[config.mk]
export PLATFORM = ihp-sg13g2
export DESIGN_NAME = frame_buffer_writer
export DESIGN_NICKNAME = d
export VERILOG_FILES = /design/src/rtl/frame_buffer_writer.sv
export SDC_FILE = /design/constraint.sdc
export NUM_CORES = 1
export LEC_CHECK = 0
export BUFFER_PORTS_ARGS = -buffer_cell sg13g2_buf_1
export CAP_MARGIN = 10
export CORE_MARGIN = 20
export CORE_UTILIZATION = 57
export DETAILED_ROUTE_END_ITERATION = 10
export GPL_TIMING_DRIVEN = 0
export HOLD_SLACK_MARGIN = 0.05
export PLACE_DENSITY = 0.81
export RECOVER_POWER = 25
export SLEW_MARGIN = 20
export SYNTH_ARGS = -nofsm -noshare
export SYNTH_HDL_FRONTEND = slang
export SYNTH_SLANG_ARGS = --single-unit
[constraint.sdc]
create_clock -name clk_100MHz -period 1.65 [get_ports clk_100MHz]
set_input_delay 0.33 -clock clk_100MHz [delete_from_list [all_inputs] [get_ports clk_100MHz]]
set_output_delay 0.33 -clock clk_100MHz [all_outputs]
set_load 0.005 [all_outputs]
[src/rtl/frame_buffer_writer.sv]
// frame_buffer_writer: turns strobed 12-bit pixels into sequential BRAM
// writes in raster order. It tracks x/y position, flags frame completion,
// and abandons a partial frame when the pixel stream stalls.
module frame_buffer_writer #(
  parameter int IMG_WIDTH      = 320,
  parameter int IMG_HEIGHT     = 240,
  parameter int ADDR_WIDTH     = 17,
  parameter int TIMEOUT_CYCLES = 10_000_000,
  localparam int XW = (IMG_WIDTH  > 1) ? $clog2(IMG_WIDTH)  : 1,
  localparam int YW = (IMG_HEIGHT > 1) ? $clog2(IMG_HEIGHT) : 1
) (
  input  logic                  clk_100MHz,
  input  logic                  reset,
  input  logic                  start,
  input  logic [11:0]           pixel_data,
  input  logic                  pixel_compiled,
  output logic                  bram_we,
  output logic [ADDR_WIDTH-1:0] bram_addr,
  output logic [11:0]           bram_din,
  output logic                  busy,
  output logic                  frame_done,
  output logic                  frame_valid,
  output logic                  timeout_err,
  output logic [XW-1:0]         cur_x,
  output logic [YW-1:0]         cur_y
);

  localparam int TW = (TIMEOUT_CYCLES > 2) ? $clog2(TIMEOUT_CYCLES) : 1;
  localparam logic [ADDR_WIDTH-1:0] LAST_ADDR = ADDR_WIDTH'(IMG_WIDTH * IMG_HEIGHT - 1);
  localparam logic [XW-1:0]         LAST_X    = XW'(IMG_WIDTH - 1);
  localparam logic [TW-1:0]         LAST_CNT  = TW'(TIMEOUT_CYCLES - 1);

  typedef enum logic {IDLE, CAPTURE} state_t;

  state_t                state_q, state_d;
  logic [ADDR_WIDTH-1:0] addr_q, addr_d;
  logic [XW-1:0]         x_q, x_d;
  logic [YW-1:0]         y_q, y_d;
  logic [TW-1:0]         cnt_q, cnt_d;
  logic                  started_q, started_d;
  logic                  we_q, we_d;
  logic [ADDR_WIDTH-1:0] waddr_q, waddr_d;
  logic [11:0]           din_q, din_d;
  logic                  busy_q, busy_d;
  logic                  done_q, done_d;
  logic                  valid_q, valid_d;
  logic                  terr_q, terr_d;

  // Next-state logic: start always wins over a coincident pixel strobe.
  always_comb begin
    state_d   = state_q;
    addr_d    = addr_q;
    x_d       = x_q;
    y_d       = y_q;
    cnt_d     = cnt_q;
    started_d = started_q;
    we_d      = 1'b0;
    waddr_d   = waddr_q;
    din_d     = din_q;
    done_d    = 1'b0;
    valid_d   = valid_q;
    terr_d    = 1'b0;

    if (start) begin
      state_d   = CAPTURE;
      addr_d    = '0;
      x_d       = '0;
      y_d       = '0;
      cnt_d     = '0;
      started_d = 1'b0;
      valid_d   = 1'b0;
    end else if (state_q == CAPTURE) begin
      if (pixel_compiled) begin
        we_d      = 1'b1;
        waddr_d   = addr_q;
        din_d     = pixel_data;
        started_d = 1'b1;
        cnt_d     = '0;
        if (addr_q == LAST_ADDR) begin
          // Final pixel: report the frame and park position at the origin.
          done_d    = 1'b1;
          valid_d   = 1'b1;
          state_d   = IDLE;
          addr_d    = '0;
          x_d       = '0;
          y_d       = '0;
          started_d = 1'b0;
        end else begin
          addr_d = addr_q + 1'b1;
          if (x_q == LAST_X) begin
            x_d = '0;
            y_d = y_q + 1'b1;
          end else begin
            x_d = x_q + 1'b1;
          end
        end
      end else if (started_q) begin
        // Stall watchdog only runs once the frame has begun.
        if (cnt_q == LAST_CNT) begin
          terr_d    = 1'b1;
          state_d   = IDLE;
          cnt_d     = '0;
          started_d = 1'b0;
        end else begin
          cnt_d = cnt_q + 1'b1;
        end
      end
    end

    busy_d = (state_d == CAPTURE);
  end

  // State and registered outputs; synchronous reset clears everything.
  always_ff @(posedge clk_100MHz) begin
    if (reset) begin
      state_q   <= IDLE;
      addr_q    <= '0;
      x_q       <= '0;
      y_q       <= '0;
      cnt_q     <= '0;
      started_q <= 1'b0;
      we_q      <= 1'b0;
      waddr_q   <= '0;
      din_q     <= '0;
      busy_q    <= 1'b0;
      done_q    <= 1'b0;
      valid_q   <= 1'b0;
      terr_q    <= 1'b0;
    end else begin
      state_q   <= state_d;
      addr_q    <= addr_d;
      x_q       <= x_d;
      y_q       <= y_d;
      cnt_q     <= cnt_d;
      started_q <= started_d;
      we_q      <= we_d;
      waddr_q   <= waddr_d;
      din_q     <= din_d;
      busy_q    <= busy_d;
      done_q    <= done_d;
      valid_q   <= valid_d;
      terr_q    <= terr_d;
    end
  end

  assign bram_we     = we_q;
  assign bram_addr   = waddr_q;
  assign bram_din    = din_q;
  assign busy        = busy_q;
  assign frame_done  = done_q;
  assign frame_valid = valid_q;
  assign timeout_err = terr_q;
  assign cur_x       = x_q;
  assign cur_y       = y_q;

endmodule
==> impl_metrics.ini <==
[status]
status = finished with violations
violations = fanout limit

[drt]
vias = 3793
routed_via_density = 5.380
drt_wl_total_mm = 14.67
drc = 0
ant_nets = 0
drt-pass1-iter-count = 4
drt-initial-drc-count = 198
wl_per_cell_um = 20.81

[clock_network]
cts_sinks = 93
numCtsBuffers = 17
clk_path_buf_depth = 2
hold_buffers = 0
clkTransAtPathRegs_ns = 0.04
clk_latency_ns = 0.33
cts_tree = built
htree_levels = 4
cts_root_buf = buf_4

[worst_hold_path]
whs_endpoint = bram_din[1]$_SDFFE_PP0P_
hold_depth = 3
hp-class = primary input to flip-flop
worstHoldStart = pixel_data[1]

[critical_path]
critical_path_class = flip-flop to flip-flop
crit_family = simple AND/OR/NAND/NOR gates
worstPathMaxFanout = 8
required_ns = 1.86
critPathMaxStageDelay_ns = 0.21
critPathSlowestCell = dfrbpq_1
reg2reg_from = cnt_q[9]$_SDFFE_PP0P_
startpoint_type = flip-flop
rr_worst_depth = 7
critPathBufInv = 2
crit_chain = nand4_1, nor3_2, buf_1, buf_1, nand4_1, nor4_1, nor3_1
r2r-end = busy$_SDFF_PP0_
rrSetupSlack_ns = 0.17
crit_path_end_kind = flip-flop
cp_data_arrival_time_ns = 1.69

[flow_run]
drv_cap = 0

[timing]
fin_crit_sh_pct = 89.82
fmax_mhz = 674.7
hold_violations = 0
rsz0062_at_grt = no
fin_crit_ns = 1.482
setup_slack_ns = 0.1679
slew_viol_final = 0
drv_fanout = 1
max_slew_margin_pct = 83.82
tightest_slew_ns = 0.4058
finClkSkew_ns = 0.005090
setup_tns_ns = 0
setup_violations = 0
whs_ns = 0.1597

[placement]
gp_congestion = 0.5185
hpwl_mm = 11.57
io_buffers = 64
post-place-ws_ns = -0.1481

[pwr]
ir_worst_vdd_uv = 12430
finalPower_mw = 4.468
p_leak_nw = 294.2
power.density_nw_per_um2 = 440.5

[logic_synthesis]
avgSynthCellArea_um2 = 16.59
synth_seq_cells = 93
yosysUniqueCellTypes = 31
netlist_area_um2 = 8413
synth-seq-area-share_pct = 54.15
netlist_instances = 507
yosysWarnings = 1

[die]
io_pins = 67
initial_core_util_pct = 59.36
dieArea_um2 = 26080
die_x_um = 161.5
fp.dieH_um = 161.5
core.rowCount = 31
core_um2 = 14170
taps = 0

[grt]
grt_overflow_total = 0
antenna_found_initial = 0
grt_max_degree = 17
grt_pass1_vias = 3900
grt_usage_pct = 7.959
grt_pass1_wl_mm = 24.16

[layout]
final_common_cell = buf_1
num_antenna_cells = 0
area_growth_pct = 20.55
final_cell_mix = buf_1, dfrbpq_1, tiehi, nand2_1, nor2_1
drive_gt1_share_pct = 5.106
fin_nets = 720
[final cells by class]
class | instances | area (um^2)
clock inverter | 3 | 16.33
inverter | 16 | 87.09
clock buffer | 17 | 391.9
timing repair buffer | 86 | 631.4
buffer | 35 | 337.5
multi-input combinational | 362 | 3447
fill | 666 | 4032
tie | 93 | 675.0
sequential | 93 | 4556
[power by group]
group	switching [mW]	internal (mW)
clock	0.538	0.736
sequential	0.00521	3.06
combinational	0.0887	0.0387
total	0.632	3.84
[flip-flops by register name, indices dropped and copies added (netlist names)]
name         count
frame_done       1
addr_q          17
cur_x            9
frame_valid      1
busy             1
started_q        1
cur_y            8
bram_addr       17
cnt_q           24
timeout_err      1
bram_din        12
bram_we          1
[worst max-delay path by stage]
stage | endpoint | cells past startpoint | startpoint
2_1_floorplan | cur_y[6]$_SDFFE_PP0P_ | 6 | pixel_compiled
3_3_place_gp | cur_y[7]$_SDFFE_PP0P_ | 6 | pixel_compiled
3_5_place_dp | addr_q[10]$_SDFFE_PP0P_ | 9 | addr_q[7]$_SDFFE_PP0P_
4_1_cts | addr_q[10]$_SDFFE_PP0P_ | 10 | addr_q[13]$_SDFFE_PP0P_
5_1_grt | bram_din[10]$_SDFFE_PP0P_ | 9 | busy$_SDFF_PP0_
6_report | busy$_SDFF_PP0_ | 7 | cnt_q[9]$_SDFFE_PP0P_
[kinds of logic (layout without fill, tap and decap cells)]
group,after synthesis,in the layout,synth area share (%)
compound gates,53,53,5.736
xor+xnor,45,45,7.764
buf+inv,51,157,5.046
flops,93,93,54.15
mux,3,3,0.6470
other cells,1,93,0.08626
simple gates,261,261,26.57
[synth_stat cells]
master	n	share of area, %
nor2b_1	1	0.11
nand2b_1	10	1.1
buf_2	3	0.32
nor4_2	2	0.52
dfrbpq_1	93	54
xor2_1	26	4.5
buf_8	2	0.56
or4_1	1	0.17
a22oi_1	1	0.13
buf_4	1	0.17
inv_1	16	1.0
nor3_1	11	1.2
and2_1	9	0.97
nand3b_1	4	0.60
nor3_2	1	0.19
tiehi	1	0.086
nand4_1	24	3.1
mux2_1	3	0.65
nor4_1	14	1.8
xnor2_1	19	3.3
buf_16	1	0.54
nor2_1	60	5.2
or3_1	2	0.30
o21ai_1	8	0.86
nand2_1	90	7.8
buf_1	28	2.4
nand3_1	24	2.6
nor2_2	3	0.39
or2_1	4	0.43
and4_1	1	0.17
a21oi_1	44	4.7
[timing repair]
action | CTS | global route
endpoints found under the setup margin | 8 | 21
resized for setup | 1 | 4
pin swaps | 1 | 1
setup buffers | 1 | 1
[worst min-delay path: stages]
cell     delay, ns
buf_1         0.05
nand2_1       0.03
a21oi_1       0.05
[metrics by stage]
| stage | area (um^2) | instances | util, % |
|---|---|---|---|
| 2_1_floorplan | 9081 | 599 | - |
| 3_3_place_gp | 9546 | 663 | 67.35 |
| 3_5_place_dp | 9691 | 683 | 68.37 |
| 4_1_cts | 10120 | 704 | 71.38 |
| 5_1_grt | 10140 | 705 | 71.56 |
| 6_report | 10140 | 705 | 71.56 |
[layer usage]
layer,vias up,share of wire [%],wire [um],GRT usage (%)
Metal5,-,0.22,33,0
Metal4,3,3.1,457,0.1048
Metal3,85,42,6222,11.78
Metal2,1635,54,7960,21.08
Metal1,2070,-,-,-
Note: power is estimated with default switching activity, not from simulation.
